===== config.mk =====
export PLATFORM = ihp-sg13g2
export DESIGN_NAME = game_state_ctrl_flat
export DESIGN_NICKNAME = d
export VERILOG_FILES = /design/src/rtl/game_pkg.sv /design/src/rtl/game_state_ctrl_if.sv /design/src/rtl/game_state_ctrl_sec.sv /design/src/rtl/game_state_ctrl.sv /design/src/flat_wrapper.sv
export SDC_FILE = /design/constraint.sdc
export NUM_CORES = 1
export LEC_CHECK = 0
export BUFFER_PORTS_ARGS = -buffer_cell sg13g2_buf_4
export CAP_MARGIN = 25
export CORE_MARGIN = 20
export CORE_UTILIZATION = 25
export DETAILED_ROUTE_END_ITERATION = 6
export PLACE_DENSITY_LB_ADDON = 0.1
export SLEW_MARGIN = 10
export SYNTH_ARGS = -nofsm -noshare
export SYNTH_HDL_FRONTEND = slang
export SYNTH_HIERARCHICAL = 1
export SYNTH_SLANG_ARGS = --single-unit

===== constraint.sdc =====
create_clock -name clk -period 2.9 [get_ports clk]
set_clock_uncertainty 0.2 [all_clocks]
set_input_delay 0.58 -clock clk [delete_from_list [all_inputs] [get_ports clk]]
set_output_delay 0.58 -clock clk [all_outputs]
set_load 0.02 [all_outputs]

===== src/rtl/game_pkg.sv =====
// game_pkg: shared encodings for the round sequencer and its consumers.
//   state_t  : game state, 0..3 matches the font overlay's encoding
//   winner_t : winner flags reported in TIMEOUT/GAMEOVER
//   HEALTH_W : width of one player's health byte
package game_pkg;

  localparam int unsigned HEALTH_W = 8;

  typedef enum logic [1:0] {
    ST_START    = 2'd0,
    ST_RUN      = 2'd1,
    ST_TIMEOUT  = 2'd2,
    ST_GAMEOVER = 2'd3
  } state_t;

  typedef enum logic [1:0] {
    WIN_NONE = 2'b00,
    WIN_P1   = 2'b01,
    WIN_P2   = 2'b10,
    WIN_DRAW = 2'b11
  } winner_t;

endpackage


===== src/rtl/game_state_ctrl_if.sv =====
// game_state_ctrl_if: bundle between the round sequencer and its environment.
//   start_btn, pause_btn : debounced button levels (to controller)
//   blood                : {P2 health, P1 health} (to controller)
//   graph_state, time_BCD, winner, round_end, freeze : controller outputs
// Modports: master = environment side, slave = game_state_ctrl.
interface game_state_ctrl_if;

  logic                             start_btn;
  logic                             pause_btn;
  logic [2*game_pkg::HEALTH_W-1:0]  blood;
  logic [1:0]                       graph_state;
  logic [7:0]                       time_BCD;
  logic [1:0]                       winner;
  logic                             round_end;
  logic                             freeze;

  modport master (
    output start_btn, pause_btn, blood,
    input  graph_state, time_BCD, winner, round_end, freeze
  );

  modport slave (
    input  start_btn, pause_btn, blood,
    output graph_state, time_BCD, winner, round_end, freeze
  );

endinterface


===== src/rtl/game_state_ctrl_sec.sv =====
// sec_tick: round-clock prescaler.
//   clk, rst : clock, asynchronous active-high reset
//   clr      : synchronous clear of the count (wins over en)
//   en       : count enable
//   tick     : one-cycle strobe while enabled and the count sits at TICK_DIV-1
module sec_tick #(
  parameter int unsigned TICK_DIV = 25_000_000
) (
  input  logic clk,
  input  logic rst,
  input  logic clr,
  input  logic en,
  output logic tick
);

  localparam int unsigned CNT_W = (TICK_DIV > 1) ? $clog2(TICK_DIV) : 1;
  localparam logic [CNT_W-1:0] CNT_MAX = CNT_W'(TICK_DIV - 1);

  logic [CNT_W-1:0] count;

  assign tick = en && (count == CNT_MAX);

  always_ff @(posedge clk or posedge rst) begin
    if (rst) begin
      count <= '0;
    end else if (clr) begin
      count <= '0;
    end else if (en) begin
      count <= (count == CNT_MAX) ? '0 : count + 1'b1;
    end
  end

endmodule


===== src/rtl/game_state_ctrl.sv =====
// game_state_ctrl: round sequencer (START/RUN/TIMEOUT/GAMEOVER) with a
// two-digit BCD round clock and winner reporting.
//   clk, rst : clock, asynchronous active-high reset
//   gs       : game_state_ctrl_if.slave (buttons, health in; state, clock,
//              winner, round_end pulse, freeze out; all outputs registered)
// Optional build macro: GAME_PAUSE_EN adds a pause toggle in RUN.
module game_state_ctrl
  import game_pkg::*;
#(
  parameter int unsigned TICK_DIV  = 25_000_000,
  parameter logic [7:0]  TIME_INIT = 8'h99,
  parameter int unsigned HOLD_SECS = 3
) (
  input logic              clk,
  input logic              rst,
  game_state_ctrl_if.slave gs
);

  localparam int unsigned HOLD_W = (HOLD_SECS > 0) ? $clog2(HOLD_SECS + 1) : 1;
  localparam logic [HOLD_W-1:0] HOLD_MAX = HOLD_W'(HOLD_SECS);

  state_t            state;
  winner_t           winner;
  logic [7:0]        time_bcd;
  logic              round_end;
  logic              freeze;
  logic [HOLD_W-1:0] hold_cnt;

  logic start_q, start_qq, start_press;
  logic tick, tick_en, state_chg;
  logic go_run, go_over, go_to, go_start, stay_run;
  logic in_end, hold_done, run_active, freeze_next;
  logic paused_next;
  logic p1_dead, p2_dead;
  winner_t dead_winner, cmp_winner;

  logic [HEALTH_W-1:0] p1_hp, p2_hp;
  assign p1_hp = gs.blood[HEALTH_W-1:0];
  assign p2_hp = gs.blood[2*HEALTH_W-1:HEALTH_W];

  assign start_press = start_q && !start_qq;

`ifdef GAME_PAUSE_EN
  logic pause_q, pause_qq, paused, pause_press;
  assign pause_press = pause_q && !pause_qq;
  assign run_active  = (state == ST_RUN) && !paused;
`else
  logic unused_pause_btn;
  assign unused_pause_btn = gs.pause_btn;
  assign run_active       = (state == ST_RUN);
`endif

  function automatic logic [7:0] bcd_dec(input logic [7:0] v);
    if (v == 8'h00)           return 8'h00;
    else if (v[3:0] == 4'd0)  return {v[7:4] - 4'd1, 4'd9};
    else                      return {v[7:4], v[3:0] - 4'd1};
  endfunction

  // Transition decisions are combinational so the prescaler clear and the
  // freeze register can see the state change on the same edge it happens.
  always_comb begin
    p1_dead   = (p1_hp == '0);
    p2_dead   = (p2_hp == '0);
    in_end    = (state == ST_TIMEOUT) || (state == ST_GAMEOVER);
    hold_done = (hold_cnt == HOLD_MAX);

    go_run   = (state == ST_START) && start_press;
    go_over  = (state == ST_RUN) && (p1_dead || p2_dead);
    go_to    = (state == ST_RUN) && !go_over &&
               ((tick && time_bcd == 8'h01) || time_bcd == 8'h00);
    go_start = in_end && hold_done && start_press;
    stay_run = (state == ST_RUN) && !go_over && !go_to;

    state_chg = go_run || go_over || go_to || go_start;
    tick_en   = run_active || (in_end && !hold_done);

    if (p1_dead && p2_dead) dead_winner = WIN_DRAW;
    else if (p1_dead)       dead_winner = WIN_P2;
    else                    dead_winner = WIN_P1;

    if (p1_hp > p2_hp)      cmp_winner = WIN_P1;
    else if (p2_hp > p1_hp) cmp_winner = WIN_P2;
    else                    cmp_winner = WIN_DRAW;

`ifdef GAME_PAUSE_EN
    paused_next = stay_run ? (paused ^ pause_press) : 1'b0;
`else
    paused_next = 1'b0;
`endif
    freeze_next = !((go_run || stay_run) && !paused_next);
  end

  sec_tick #(
    .TICK_DIV (TICK_DIV)
  ) u_sec_tick (
    .clk  (clk),
    .rst  (rst),
    .clr  (state_chg),
    .en   (tick_en),
    .tick (tick)
  );

  always_ff @(posedge clk or posedge rst) begin
    if (rst) begin
      state     <= ST_START;
      winner    <= WIN_NONE;
      time_bcd  <= TIME_INIT;
      round_end <= 1'b0;
      freeze    <= 1'b1;
      hold_cnt  <= '0;
      start_q   <= 1'b0;
      start_qq  <= 1'b0;
    end else begin
      start_q   <= gs.start_btn;
      start_qq  <= start_q;
      round_end <= 1'b0;
      freeze    <= freeze_next;

      if (state_chg)
        hold_cnt <= '0;
      else if (in_end && tick && !hold_done)
        hold_cnt <= hold_cnt + 1'b1;

      case (state)
        ST_START: begin
          time_bcd <= TIME_INIT;
          winner   <= WIN_NONE;
          if (go_run) state <= ST_RUN;
        end
        ST_RUN: begin
          if (go_over) begin
            state     <= ST_GAMEOVER;
            winner    <= dead_winner;
            round_end <= 1'b1;
          end else begin
            if (tick) time_bcd <= bcd_dec(time_bcd);
            if (go_to) begin
              state     <= ST_TIMEOUT;
              winner    <= cmp_winner;
              round_end <= 1'b1;
            end
          end
        end
        ST_TIMEOUT, ST_GAMEOVER: begin
          if (go_start) begin
            state    <= ST_START;
            winner   <= WIN_NONE;
            time_bcd <= TIME_INIT;
          end
        end
        default: state <= ST_START;
      endcase
    end
  end

`ifdef GAME_PAUSE_EN
  always_ff @(posedge clk or posedge rst) begin
    if (rst) begin
      pause_q  <= 1'b0;
      pause_qq <= 1'b0;
      paused   <= 1'b0;
    end else begin
      pause_q  <= gs.pause_btn;
      pause_qq <= pause_q;
      paused   <= paused_next;
    end
  end
`endif

  assign gs.graph_state = state;
  assign gs.winner      = winner;
  assign gs.time_BCD    = time_bcd;
  assign gs.round_end   = round_end;
  assign gs.freeze      = freeze;

endmodule

===== src/flat_wrapper.sv =====
// flat-port wrapper written by rule: the top's interface ports become plain ports
module game_state_ctrl_flat import game_pkg::*;
#(
  parameter int unsigned TICK_DIV  = 25_000_000,
  parameter logic [7:0]  TIME_INIT = 8'h99,
  parameter int unsigned HOLD_SECS = 3
)
  (clk, rst, gs_start_btn, gs_pause_btn, gs_blood, gs_graph_state, gs_time_BCD, gs_winner, gs_round_end, gs_freeze);
  game_state_ctrl_if gs_i ();
  input logic clk;
  input logic rst;
  input wire logic [$bits(gs_i.start_btn)-1:0] gs_start_btn;
  input wire logic [$bits(gs_i.pause_btn)-1:0] gs_pause_btn;
  input wire logic [$bits(gs_i.blood)-1:0] gs_blood;
  output wire logic [$bits(gs_i.graph_state)-1:0] gs_graph_state;
  output wire logic [$bits(gs_i.time_BCD)-1:0] gs_time_BCD;
  output wire logic [$bits(gs_i.winner)-1:0] gs_winner;
  output wire logic [$bits(gs_i.round_end)-1:0] gs_round_end;
  output wire logic [$bits(gs_i.freeze)-1:0] gs_freeze;
  assign gs_i.start_btn = gs_start_btn;
  assign gs_i.pause_btn = gs_pause_btn;
  assign gs_i.blood = gs_blood;
  assign gs_graph_state = gs_i.graph_state;
  assign gs_time_BCD = gs_i.time_BCD;
  assign gs_winner = gs_i.winner;
  assign gs_round_end = gs_i.round_end;
  assign gs_freeze = gs_i.freeze;
  game_state_ctrl #(.TICK_DIV(TICK_DIV), .TIME_INIT(TIME_INIT), .HOLD_SECS(HOLD_SECS)) u_core (.clk(clk), .rst(rst), .gs(gs_i));
endmodule

# After elaboration in Yosys (flattened, before gate mapping)
# Index checks and enable logic that the tools add are counted.
[totals]
ff_bits = 43
latchBits = 0
mem_bits_rw = 0
rom_bits = 0
inputBits = 20
word_cells = 93
memories = 0
[op_classes]
n_addsub = 4
n_mul = 0
n_div = 0
magnitude_cmp = 2
n_eq_ne = 12
shifts = 0
mux = 26
n_bitwise = 0
n_reduce_logical = 39
[ops]
columns = ["operator", "n"]
rows = [
  ["$mux W25", 3],
  ["$mux W8", 5],
  ["$add A25 B1 Y25 const B", 1],
  ["$eq A25 B25 Y1 const B", 1],
  ["$logic_not A8 Y1", 3],
  ["$pmux W8 S3", 1],
  ["$mux W2", 11],
  ["$gt A8 B8 Y1", 2],
  ["$logic_and A1 B1 Y1", 14],
  ["$pmux W2 S3", 2],
  ["$eq A8 B1 Y1 const B", 1],
  ["$logic_or A1 B1 Y1", 8],
  ["$sub A4 B1 Y4 const B", 2],
  ["$eq A2 B2 Y1 const B", 3],
  ["$ne A2 B1 Y1 const B", 3],
  ["$reduce_and A3 Y1", 2],
  ["$logic_not A1 Y1", 5],
  ["$logic_not A4 Y1", 1],
  ["$mux W1", 4],
  ["$reduce_and A4 Y1", 1],
  ["$reduce_bool A2 Y1", 2],
  ["$ne A3 B1 Y1 const B", 1],
  ["$ne A3 B3 Y1 const B", 1],
  ["$add A2 B1 Y2 const B", 1],
  ["5 further kinds", 5],
]

# Longest topological paths before layout
# Gate-level depths: netlist of the first run.
[logic_depth]
depth_word = 12
mapped_depth = 16
depth_no_buf = 15

# Hierarchy
# Netlist of the first run, hierarchy kept.
[by_module_without_submodules]
columns = ["module", "n_inst", "cells_per_inst", "area_per_inst_um2", "seq_area_each_um2"]
rows = [
  ["sec_tick", 1, 145, 2393.2, 1224.7],
  ["game_state_ctrl", 1, 145, 2084.6, 881.8],
]

# Worst setup path after synthesis of the first run
# Ideal clock, no wire load.
[synth_timing]
path_kind = "reg-to-reg"
start = "register u_core.state[1], in the netlist u_core/gs.graph_state[1]"
end = "register u_core.u_sec_tick.count[21]"
setup_time_ns = 0.126
arrival_ns = 2.237
t_required_ns = 2.574
setup_slack_ns = 0.337
path_stages_with_launch = 16
n_path_buf = 2
synth_period_minus_slack_ns = 2.563
cell_sequence = "dfrbpq_1 > buf_2 > mux2_1 > nand3_1 > nor2_1 > inv_1 > nor4_1 > or2_1 > nand4_1 > and2_2 > o21ai_1 > buf_1 > or2_1 > nand3_1 > or3_1 > a21oi_1"
[synth_via]
elab_chain_len = 11
elab_cells_between_ends = 22
cone_classes = "eq/ne: 3; mux: 1; reduce/logical: 18"
[synth_rtl]
columns = ["element", "line_no", "rtl"]
rows = [
  ["start, declared", "game_state_ctrl.sv:22", "state_t state;"],
  ["start signal, assigned", "game_state_ctrl.sv:105", "state <= ST_START;"],
  ["start signal, assigned", "game_state_ctrl.sv:128", "if (go_run) state <= ST_RUN;"],
  ["start signal, assigned", "game_state_ctrl.sv:132", "state <= ST_GAMEOVER;"],
  ["$eq A2 B2 Y1", "game_state_ctrl.sv:64", "in_end = (state == ST_TIMEOUT) || (state == ST_GAMEOVER);"],
  ["$logic_or A1 B1 Y1", "game_state_ctrl.sv:64", ""],
  ["$logic_and A1 B1 Y1", "game_state_ctrl.sv:75", "tick_en = run_active || (in_end && !hold_done);"],
  ["$logic_or A1 B1 Y1 *", "game_state_ctrl.sv:75", ""],
  ["net u_core.tick_en", "game_state_ctrl.sv:30", "logic tick, tick_en, state_chg;"],
  ["$logic_and A1 B1 Y1 *", "game_state_ctrl_sec.sv:21", "assign tick = en && (count == CNT_MAX);"],
  ["net u_core.tick", "game_state_ctrl.sv:30", ""],
  ["$logic_and A1 B1 Y1 *", "game_state_ctrl.sv:70", "((tick && time_bcd == 8'h01) || time_bcd == 8'h00);"],
  ["$logic_or A1 B1 Y1 *", "game_state_ctrl.sv:70", ""],
  ["$logic_and A1 B1 Y1 *", "game_state_ctrl.sv:69", "go_to = (state == ST_RUN) && !go_over &&"],
  ["$logic_or A1 B1 Y1 * (2 in series)", "game_state_ctrl.sv:74", "state_chg = go_run || go_over || go_to || go_start;"],
  ["net u_core.state_chg", "game_state_ctrl.sv:30", ""],
  ["$mux W25 or $reduce_bool A2 Y1 (tied branches)", "--", ""],
  ["end signal, assigned", "game_state_ctrl_sec.sv:29", "count <= (count == CNT_MAX) ? '0 : count + 1'b1;"],
  ["end, declared", "game_state_ctrl_sec.sv:19", "logic [CNT_W-1:0] count;"],
]
# Mark *: on every way through the listed nets, which the timed path passes. The rest lies on a longest branch.
# A chain may end at the register's enable or synchronous reset.

# Worst setup path after layout of the first run
[layout_timing]
start = "register u_core.hold_cnt[0]"
end = "register u_core.u_sec_tick.count[22]"
[layout_via]
elab_chain_len = 11
elab_cells_between_ends = 14
cone_classes = "eq/ne: 1; mux: 1; reduce/logical: 12"
[layout_rtl]
columns = ["element", "line_no", "rtl"]
rows = [
  ["start, declared", "game_state_ctrl.sv:27", "logic [HOLD_W-1:0] hold_cnt;"],
  ["start signal, assigned", "game_state_ctrl.sv:122", "hold_cnt <= hold_cnt + 1'b1;"],
  ["$eq A2 B2 Y1 *", "game_state_ctrl.sv:65", "hold_done = (hold_cnt == HOLD_MAX);"],
  ["$logic_not A1 Y1 *", "game_state_ctrl.sv:75", ""],
  ["$logic_and A1 B1 Y1 *", "game_state_ctrl.sv:75", ""],
  ["$logic_or A1 B1 Y1 *", "game_state_ctrl.sv:75", ""],
  ["net u_core.tick_en", "game_state_ctrl.sv:30", ""],
  ["$logic_and A1 B1 Y1 *", "game_state_ctrl_sec.sv:21", ""],
  ["net u_core.tick", "game_state_ctrl.sv:30", ""],
  ["$logic_and A1 B1 Y1 *", "game_state_ctrl.sv:70", ""],
  ["$logic_or A1 B1 Y1 *", "game_state_ctrl.sv:70", ""],
  ["$logic_and A1 B1 Y1 *", "game_state_ctrl.sv:69", ""],
  ["$logic_or A1 B1 Y1 * (2 in series)", "game_state_ctrl.sv:74", ""],
  ["net u_core.state_chg", "game_state_ctrl.sv:30", ""],
  ["$mux W25 or $reduce_bool A2 Y1 (tied branches)", "--", ""],
]
# Marked as above.

==> results of run 1 <==
registers in the layout, indices dropped and copies added (netlist names):
signal and count:
u_core/gs.freeze 1, u_core/gs.graph_state 2, u_core/gs.round_end 1, u_core/gs.time_BCD 8, u_core/gs.winner 2, u_core/hold_cnt 2
u_core/start_q 1, u_core/start_qq 1, u_core/u_sec_tick/count 25
synthesized netlist by cell type (all sizes together):
cell type | count | share of area (%)
a21o | 6 | 1.7
a21oi | 14 | 2.8
a221oi | 4 | 1.3
a22oi | 5 | 1.2
and2 | 3 | 0.65
and3 | 2 | 0.57
and4 | 3 | 0.97
buf | 6 | 1.1
dfrbpq | 43 | 47
inv | 23 | 2.8
mux2 | 2 | 0.81
nand2 | 24 | 3.9
nand2b | 10 | 2.3
nand3 | 14 | 2.8
nand3b | 1 | 0.28
nand4 | 12 | 2.9
nor2 | 40 | 6.5
nor2b | 12 | 2.5
nor3 | 7 | 1.4
nor4 | 11 | 3.2
o21ai | 14 | 2.8
or2 | 4 | 0.81
or3 | 2 | 0.57
or4 | 2 | 0.65
xnor2 | 8 | 2.6
xor2 | 18 | 5.8
logic make-up after synthesis:
group,after synthesis
and+or+nand+nor,147
AOI/OAI and AO/OA,43
DFF,43
buffers and inverters,29
xor gates and xnor gates,26
muxes,2
stage by stage:
step	power [mW]	worst slack (ns)
4_1_cts	1.11	0.270
2_1_floorplan	0.820	0.337
5_1_grt	1.14	0.0990
6_report	1.10	0.353
3_5_place_dp	0.850	0.300
3_3_place_gp	0.851	0.306
layer usage:
metal / track usage [%] / vias to the layer above / wire (um)
Metal1: - / 1147 / -
Metal2: 10.2 / 925 / 4760
Metal3: 6.65 / 10 / 3800
Metal4: 0 / 0 / 28
Metal5: 0 / - / 0
final cells by class:
type                    instances  area, sq um  share of cell area, %
multi-input cells             218         2200                   42.5
flip-flops and latches         43         2110                   40.7
repair buffers                 49          590                   11.4
clock buffers                   9          131                   2.52
inverters                      23          125                   2.42
clock inverters                 5         27.2                  0.526
how the worst max path moves through the flow:
stage | startpoint | end | slack [ns] | cells after the start
2_1_floorplan | u_core/gs.graph_state[1] | u_core/u_sec_tick/count[21] | 0.34 | 15
3_3_place_gp | u_core/u_sec_tick/count[3] | u_core/u_sec_tick/count[22] | 0.31 | 14
3_5_place_dp | u_core/u_sec_tick/count[3] | u_core/u_sec_tick/count[22] | 0.30 | 14
4_1_cts | u_core/u_sec_tick/count[3] | u_core/u_sec_tick/count[22] | 0.27 | 14
5_1_grt | u_core/u_sec_tick/count[3] | u_core/u_sec_tick/count[22] | 0.1 | 14
6_report | u_core/hold_cnt[0] | u_core/u_sec_tick/count[22] | 0.35 | 16
power by group through the flow:
stage	Combinational, mW	Clock [mW]	Sequential [mW]
2_1_floorplan	0.0213	0	0.799
3_3_place_gp	0.0533	0	0.797
3_5_place_dp	0.0531	0	0.797
4_1_cts	0.0535	0.267	0.787
5_1_grt	0.0596	0.294	0.786
6_report	0.0525	0.259	0.787
==> reports/results.txt, run 1 <==
Data required, critical path - 2.80 ns
reg2reg start - u_core/hold_cnt[0]
sw power - 0.167 mW
hold path start - u_core/start_q
Via density - 6.00
Lkg Pwr - 764 nW
cell-internal power - 0.931 mW
Period minus WS final - 2.55 ns
Logic pwr share - 4.8%
final setup vio count - 0
# port buffers - 32
max frequency - 0.393 GHz
period utilisation layout - 87.8%
antenna violations before repair - 0
worst hold path depth - 0
CP Buf/Inv Count - 2
CP Launch Type - flop
end of the worst register-to-register path - u_core/u_sec_tick/count[22]
Max Slew Vio Count - 0
critical-path cell list - nand2_1 > mux2_1 > nand3_1 > nor2_1 > inv_1 > nor4_1 > or2_1 > nand4_1 > and2_2 > o21ai_1 > buf_2 > nor2_1 > nor2_1 > nand4_1 > nor2b_1 > nor3_1
Cell variety after synth - 31
grt ovf - 0
post-synthesis compound-gate area fraction - 9.88%
synthesized instance count - 290
mean routed wirelength per cell - 24.7 um
IO Count - 34
fin cells - 347
Layout area overhead - 15.6%
CP max-delay cell - buf_2
routability cong. - 0.494
Pre-antenna DRT Iters - 4
synthesized net count - 310
nets@finish - 364
Max Buffers Root-to-Sink - 2
Worst Tran Pin Value - 0.359 ns
first-pass GRT wire length - 14200 um
endpoint class of the critical path - flop
maximum number of pins on one net before global-route repair - 9
clock network power share - 23.6%
# fillers - 1172
R2R setup slack - 0.35 ns
CP max stage delay - 0.22 ns
initial drt markers - 79
sequential power share - 71.6%
critical path peak fanout - 8
max cap viols - 0
Post-Route WL - 8590 um
H-tree depth - 3
vias in the first global route - 2252
simple-gate share of the synthesized area - 30.0%
Die Ht - 174 um
PwrDens - 212 mW/mm^2
xor/xnor share of the synthesized area - 8.43%
final hold violations - 0
Antenna Cells - 0
arrival time at the worst endpoint - 2.45 ns
DRC Markers - 0
R2R depth - 16
Hold WC Path Type - flop to flop
post-CTS sizing - 0
Cells after DPL - 333
Endpoint, Worst Hold - u_core/start_qq
Core Area - 0.0171 sq mm
Vias - 2082
Worst-path clk slew - 0.05 ns
post-route cell area - 0.00518 sq mm
Post-CTS Setup Inserts - 0
Hold Slack - 0.0170 ns
most frequent cells in the layout - dfrbpq_1, buf_4, nor2_1
Yosys reg bits - 43
CP most frequent cell - nor2_1
worst skew pair latency - 0.23 ns
CTS root buffer - buf_4
setup tns final - 0 ns
sw frac - 15.2%
status - finished, final reports clean
CTS buffer count - 9
mux cell area share after synthesis - 0.810%
starting density of the core - 26.1%
chip width - 174 um
die footprint - 0.0302 sq mm
Slew headroom - 85.7%
Final ANT Viol Nets - 0
Total GRT Usage - 4.11%
maximum VDD drop - 1.61 mV
RSZ-0062 raised after global routing - no
CP Class - flop to flop
hold buffers post-CTS - 0
Core Rows - 34
register area share after synthesis - 47.0%
clk sinks - 43
Yosys warning total - 5
post-DP HPWL - 6770 um
cell family with most CP delay - simple AND/OR/NAND/NOR gates
largest family of logic cells by synthesized area - simple AND/OR/NAND/NOR gates
layout cell share with drive strength beyond 1 - 13.8%
Post-DP Area - 0.00502 sq mm
tapcell count - 0
Syn Area/Cell - 15.4 sq um
Post-Syn Area - 0.00448 sq mm
CTS tree - built
leading cell type in the layout, fill and taps excluded - dfrbpq_1
max-fanout violation count - 0
Core Util, Final - 30.2%
Note: power is estimated with default switching activity, not from simulation.
==> run 2: changes to the inputs <==
--- a/config.mk
+++ b/config.mk
@@ -11,6 +11,7 @@
 export CORE_UTILIZATION = 25
 export DETAILED_ROUTE_END_ITERATION = 6
 export PLACE_DENSITY_LB_ADDON = 0.1
+export REMOVE_ABC_BUFFERS = 1
 export SLEW_MARGIN = 10
 export SYNTH_ARGS = -nofsm -noshare
 export SYNTH_HDL_FRONTEND = slang
==> constraint.sdc (replaced) <==
create_clock -name clk -period 2.1 [get_ports clk]
set_clock_uncertainty 0.2 [all_clocks]
set_input_delay 0.42 -clock clk [delete_from_list [all_inputs] [get_ports clk]]
set_output_delay 0.42 -clock clk [all_outputs]
set_load 0.02 [all_outputs]
==> run 2 against run 1 <==
  * Sequential power increased by 39%
  * Register-to-register slack lost 0.34 ns
  * Global-route usage is 0.16 points higher
  * Clock power up 39%
  * Combinational power is 37% higher
  * Wire length rose by 6.6%
  * Clock-buffer cell count is the same
  * Largest cell class unchanged
  * Largest power group unchanged
  * Highest routed layer unchanged
==> reports/results.txt, run 2 (same netlist as run 1, synthesis figures left out) <==
status - finished, final reports clean (unchanged)
sw power - 0.233 mW (was 0.167 mW)
max cap viols - 0 (unchanged)
routability cong. - 0.492 (was 0.494)
Worst Tran Pin Value - 0.265 ns (was 0.359 ns)
Post-Route WL - 9150 um (was 8590 um)
Period minus WS final - 2.09 ns (was 2.55 ns)
CTS buffer count - 9 (unchanged)
clock network power share - 23.7% (was 23.6%)
hold buffers post-CTS - 0 (unchanged)
IO Count - 34 (unchanged)
max FFs per register - 25 (unchanged)
cell-internal power - 1.29 mW (was 0.931 mW)
sequential power share - 71.6% (about the same)
Lkg Pwr - 731 nW (was 764 nW)
CTS root buffer - buf_4 (unchanged)
sw frac - 15.3% (was 15.2%)
post-route cell area - 0.00580 sq mm (was 0.00518 sq mm)
arrival time at the worst endpoint - 2.00 ns (was 2.45 ns)
Hold WC Path Type - flop to flop (unchanged)
H-tree depth - 3 (unchanged)
Die Ht - 174 um (unchanged)
PwrDens - 262 mW/mm^2 (was 212 mW/mm^2)
mean routed wirelength per cell - 22.4 um (was 24.7 um)
Worst-path clk slew - 0.05 ns (about the same)
most frequent cells in the layout - buf_1, buf_4, dfrbpq_1 (was dfrbpq_1, buf_4, nor2_1)
grt ovf - 0 (unchanged)
reg2reg start - u_core/gs.graph_state[1] (was u_core/hold_cnt[0])
critical path peak fanout - 5 (was 8)
CTS tree - built (unchanged)
Max Buffers Root-to-Sink - 2 (unchanged)
Max Slew Vio Count - 0 (unchanged)
maximum VDD drop - 4.49 mV (was 1.61 mV)
CP Class - flop to flop (unchanged)
starting density of the core - 26.1% (unchanged)
chip width - 174 um (unchanged)
crit path from - u_core/gs.graph_state[1] (was u_core/hold_cnt[0])
Antenna Cells - 0 (unchanged)
final setup vio count - 0 (unchanged)
vias in the first global route - 2464 (was 2252)
max-fanout violation count - 0 (unchanged)
# fillers - 1161 (was 1172)
endpoint class of the critical path - flop (unchanged)
max frequency - 0.480 GHz (was 0.393 GHz)
leading cell type in the layout, fill and taps excluded - buf_1 (was dfrbpq_1)
Total GRT Usage - 4.27% (was 4.11%)
RSZ-0062 raised after global routing - yes (was no)
layout cell share with drive strength beyond 1 - 18.8% (was 13.8%)
maximum number of pins on one net before global-route repair - 9 (unchanged)
tapcell count - 0 (unchanged)
post-DP HPWL - 7120 um (was 6770 um)
clk sinks - 43 (unchanged)
Core Area - 0.0171 sq mm (unchanged)
die footprint - 0.0302 sq mm (unchanged)
Vias - 2328 (was 2082)
worst skew pair latency - 0.23 ns (about the same)
first-pass GRT wire length - 14800 um (was 14200 um)
setup tns final - 0 ns (unchanged)
Layout area overhead - 29.5% (was 15.6%)
antenna violations before repair - 0 (unchanged)
hold path start - u_core/start_q (unchanged)
DRC Markers - 0 (unchanged)
Pre-antenna DRT Iters - 4 (unchanged)
Core Rows - 34 (unchanged)
CP Launch Type - flop (unchanged)
final hold violations - 0 (unchanged)
R2R setup slack - 0.01 ns (was 0.35 ns)
Logic pwr share - 4.7% (was 4.8%)
nets@finish - 426 (was 364)
# port buffers - 32 (unchanged)
Via density - 5.69 (was 6.00)
Data required, critical path - 2.01 ns (was 2.80 ns)
Final ANT Viol Nets - 0 (unchanged)
period utilisation layout - 99.3% (was 87.8%)
Slew headroom - 89.4% (was 85.7%)
Post-DP Area - 0.00539 sq mm (was 0.00502 sq mm)
initial drt markers - 81 (was 79)
Reg with most FFs - u_core/u_sec_tick/count (unchanged)
==> run 2: changes by cell type in the layout (fill, tap and decap cells not counted), moves of 3 or more <==
cell / before / now
buf_8: 0 / 4
nor2_2: 0 / 5
a21oi_2: 0 / 3
nor2_1: 40 / 35
buf_2: 1 / 6
a21oi_1: 14 / 11
buf_1: 16 / 67
==> run 2: layer usage <==
layer | vias up | wire length [um] | share of wire, % | track usage (%)
Metal5 | - | 0 | 0 | 0
Metal4 | 0 | 94 | 1.0 | 0
Metal3 | 24 | 3970 | 43 | 6.99
Metal2 | 1035 | 5090 | 56 | 10.5
Metal1 | 1269 | - | - | -
==> run 2: layout make-up <==
cell class / count / area, sq um / area share [%]
Clock inverter: 5 / 27.2 / 0.469
Clock buffer: 9 / 131 / 2.25
Timing Repair Buffer: 111 / 1130 / 19.5
Multi-Input combinational cell: 218 / 2270 / 39.2
Sequential cell: 43 / 2110 / 36.4
Inverter: 23 / 127 / 2.19
==> run 2: final timing paths <==
path	depth (start not counted)	endpoint
max in group asynchronous	3	u_core/u_sec_tick/count[7]
min in group asynchronous	2	u_core/u_sec_tick/count[15]
hold / removal	0	u_core/start_qq
hold reg to reg	0	u_core/start_qq
setup / recovery	15	u_core/u_sec_tick/count[21]
setup reg to reg	15	u_core/u_sec_tick/count[21]
==> run 2: per-stage QoR <==
| stage | cells | power, mW | setup WS, ns | hold WS, ns | utilization [%] |
|---|---|---|---|---|---|
| after floorplan | 284 | 1.13 | -0.669 | 0.00210 | - |
| after global placement | 379 | 1.17 | -0.141 | 0.0152 | 31.4 |
| after detailed placement | 379 | 1.17 | -0.150 | 0.0108 | 31.4 |
| after CTS | 407 | 1.53 | 0.00277 | 0.0266 | 33.0 |
| after global routing | 409 | 1.57 | -0.187 | 0.0332 | 33.8 |
| final | 409 | 1.52 | 0.0147 | 0.0238 | 33.8 |
==> run 2: power by group through the flow <==
stage	clock network (mW)	logic, mW	registers (mW)
final	0.359	0.0718	1.09
after global routing	0.407	0.0801	1.09
after CTS	0.374	0.0737	1.09
after detailed placement	0	0.0732	1.10
after global placement	0	0.0736	1.10
after floorplan	0	0.0294	1.10
==> run 2: repair_timing <==
action                     CTS  global route
resized for setup            4            27
setup endpoints to repair   21            22
setup buffers               14             6
pin swaps                    4            14
==> run 2: critical path, stage by stage (launching register included) <==
cell	delay, ns
dfrbpq_2	0.19
mux2_1	0.14
nand3_1	0.13
nor2_2	0.11
inv_2	0.04
nor4_2	0.14
buf_2	0.12
or2_1	0.07
nand4_1	0.12
and2_2	0.14
o21ai_1	0.06
or2_1	0.12
nand3_1	0.09
buf_4	0.11
or3_1	0.14
a21oi_2	0.06
==> run 3: changes to the inputs <==
--- a/config.mk
+++ b/config.mk
@@ -8,7 +8,8 @@
 export BUFFER_PORTS_ARGS = -buffer_cell sg13g2_buf_4
 export CAP_MARGIN = 25
 export CORE_MARGIN = 20
-export CORE_UTILIZATION = 25
+export CORE_UTILIZATION = 54
+export CTS_BUF_LIST = sg13g2_buf_8
 export DETAILED_ROUTE_END_ITERATION = 6
 export PLACE_DENSITY_LB_ADDON = 0.1
 export REMOVE_ABC_BUFFERS = 1
==> run 3 against run 2 <==
  * Flip-flop and latch count unchanged
  * Die area down 43%
  * Utilization up 38 points
  * Non-clock buffer count down 18
  * Hold slack worse by 0.0044 ns
  * Critical endpoint is now u_core/u_sec_tick/count[22]
  * Largest cell class unchanged
==> reports/results.txt, run 3 (same netlist as run 1, synthesis figures left out) <==
status - finished, final reports clean (unchanged)
Design Power - 1.70 mW (was 1.52 mW)
mean routed wirelength per cell - 20.6 um (was 22.4 um)
pre-CTS setup slack - -0.00344 ns (was -0.150 ns)
Max Slew Vio Count - 0 (unchanged)
CP Class - flop to flop (unchanged)
tapcell count - 0 (unchanged)
Hold WC Path Type - flop to flop (unchanged)
Data required, critical path - 1.94 ns (was 2.01 ns)
final hold violations - 0 (unchanged)
# fillers - 389 (was 1161)
antenna violations before repair - 0 (unchanged)
maximum number of pins on one net before global-route repair - 9 (unchanged)
grt ovf - 0 (unchanged)
Vias - 2303 (was 2328)
nets@finish - 408 (was 426)
Worst Tran Pin Value - 0.291 ns (was 0.265 ns)
CTS root buffer - buf_8 (was buf_4)
fin cells - 391 (was 409)
routability cong. - 0.520 (was 0.492)
post-DP HPWL - 6120 um (was 7120 um)
Layout area overhead - 27.2% (was 29.5%)
CP Launch Type - flop (unchanged)
Final ANT Viol Nets - 0 (unchanged)
starting density of the core - 56.8% (was 26.1%)
max frequency - 0.479 GHz (was 0.480 GHz)
Core Util, Final - 72.2% (was 33.8%)
Lkg Pwr - 169 nW (was 731 nW)
PwrDens - 298 mW/mm^2 (was 262 mW/mm^2)
Max Buffers Root-to-Sink - 2 (unchanged)
RSZ-0062 raised after global routing - yes (unchanged)
Cells after DPL - 363 (was 379)
Via density - 5.89 (was 5.69)
layout cell share with drive strength beyond 1 - 16.6% (was 18.8%)
Total GRT Usage - 6.47% (was 4.27%)
most frequent cells in the layout - buf_1, dfrbpq_1, nor2_1 (was buf_1, buf_4, dfrbpq_1)
endpoint class of the critical path - flop (unchanged)
Post-Route WL - 8060 um (was 9150 um)
maximum VDD drop - 3.32 mV (was 4.49 mV)
H-tree depth - 3 (unchanged)
max-fanout violation count - 0 (unchanged)
Pre-antenna DRT Iters - 4 (unchanged)
Worst Setup Slack, final - 0.0137 ns (was 0.0147 ns)
first-pass GRT wire length - 12800 um (was 14800 um)
IO Count - 34 (unchanged)
critical path peak fanout - 3 (was 5)
die footprint - 0.0172 sq mm (was 0.0302 sq mm)
Worst-path clk slew - 0.03 ns (was 0.05 ns)
# port buffers - 32 (unchanged)
clk sinks - 43 (unchanged)
setup tns final - 0 ns (unchanged)
period utilisation layout - 99.3% (about the same)
DRC Markers - 0 (unchanged)
Period minus WS final - 2.09 ns (about the same)
Core Rows - 23 (was 34)
initial drt markers - 109 (was 81)
CTS buffer count - 9 (unchanged)
final setup vio count - 0 (unchanged)
Die Ht - 131 um (was 174 um)
CTS tree - built (unchanged)
hold buffers post-CTS - 0 (unchanged)
chip width - 131 um (was 174 um)
vias in the first global route - 2290 (was 2464)
leading cell type in the layout, fill and taps excluded - buf_1 (unchanged)
worst skew pair latency - 0.17 ns (was 0.23 ns)
Reg with most FFs - u_core/u_sec_tick/count (unchanged)
max FFs per register - 25 (unchanged)
Antenna Cells - 0 (unchanged)
max cap viols - 0 (unchanged)
Core Area - 0.00789 sq mm (was 0.0171 sq mm)
Slew headroom - 88.4% (was 89.4%)
arrival time at the worst endpoint - 1.93 ns (was 2.00 ns)
[run 3: repair_timing]
action,CTS,global route
pin swaps,3,14
gates resized for setup,2,18
setup buffers,15,3
endpoints found under the hold margin,0,0
endpoints found under the setup margin,9,24
[run 3: report_power, final]
group	switching (mW)	total [mW]	internal (mW)
sequential	0.00254	1.09	1.09
clock	0.214	0.535	0.322
combinational	0.0362	0.0720	0.0357
[run 3: worst paths after layout]
check | start | depth (start not counted) | slack (ns) | endpoint
min in group asynchronous | rst | 2 | 0.30 | u_core/hold_cnt[0]
hold / removal | u_core/start_q | 0 | 0.02 | u_core/start_qq
setup reg to reg | u_core/hold_cnt[0] | 18 | 0.01 | u_core/u_sec_tick/count[22]
setup / recovery | u_core/hold_cnt[0] | 18 | 0.01 | u_core/u_sec_tick/count[22]
max in group asynchronous | rst | 3 | 1.06 | u_core/u_sec_tick/count[4]
hold reg to reg | u_core/start_q | 0 | 0.02 | u_core/start_qq
[run 3: area by class of cell]
class                      count  area [sq um]  share of cell area (%)
multi-input combinational    218          2240                    39.2
sequential                    43          2110                    37.0
timing repair buffer          93           987                    17.3
clock buffer                   9           212                    3.73
inverter                      23           127                    2.23
clock inverter                 5          27.2                   0.478
[run 3: worst max-delay path, stage by stage, from the launching register on]
cell      delay (ns)
dfrbpq_2        0.18
nand2_2         0.04
mux2_1          0.11
nand3_1         0.12
nor2_2          0.10
inv_2           0.05
nor4_2          0.09
buf_2           0.11
or2_1           0.07
nand4_1         0.10
and2_2          0.13
o21ai_1         0.06
buf_1           0.10
buf_2           0.09
nor2_2          0.04
nor2_1          0.07
nand4_1         0.09
nor2b_2         0.11
nor3_2          0.08
[run 3: routing by layer]
| metal | vias to the layer above | wire length, um | global-route usage [%] |
|---|---|---|---|
| Metal4 | 0 | 211 | 0.163 |
| Metal1 | 1231 | - | - |
| Metal3 | 43 | 3620 | 10.5 |
| Metal5 | - | 0 | 0 |
| Metal2 | 1029 | 4230 | 15.9 |
[run 3: per-stage QoR]
stage / hold slack, ns / area [sq um]
3_3_place_gp: 0.00945 / 5260
3_5_place_dp: 0.0124 / 5260
5_1_grt: 0.0255 / 5700
4_1_cts: 0.0204 / 5620
6_report: 0.0195 / 5700
2_1_floorplan: 0.00210 / 4430
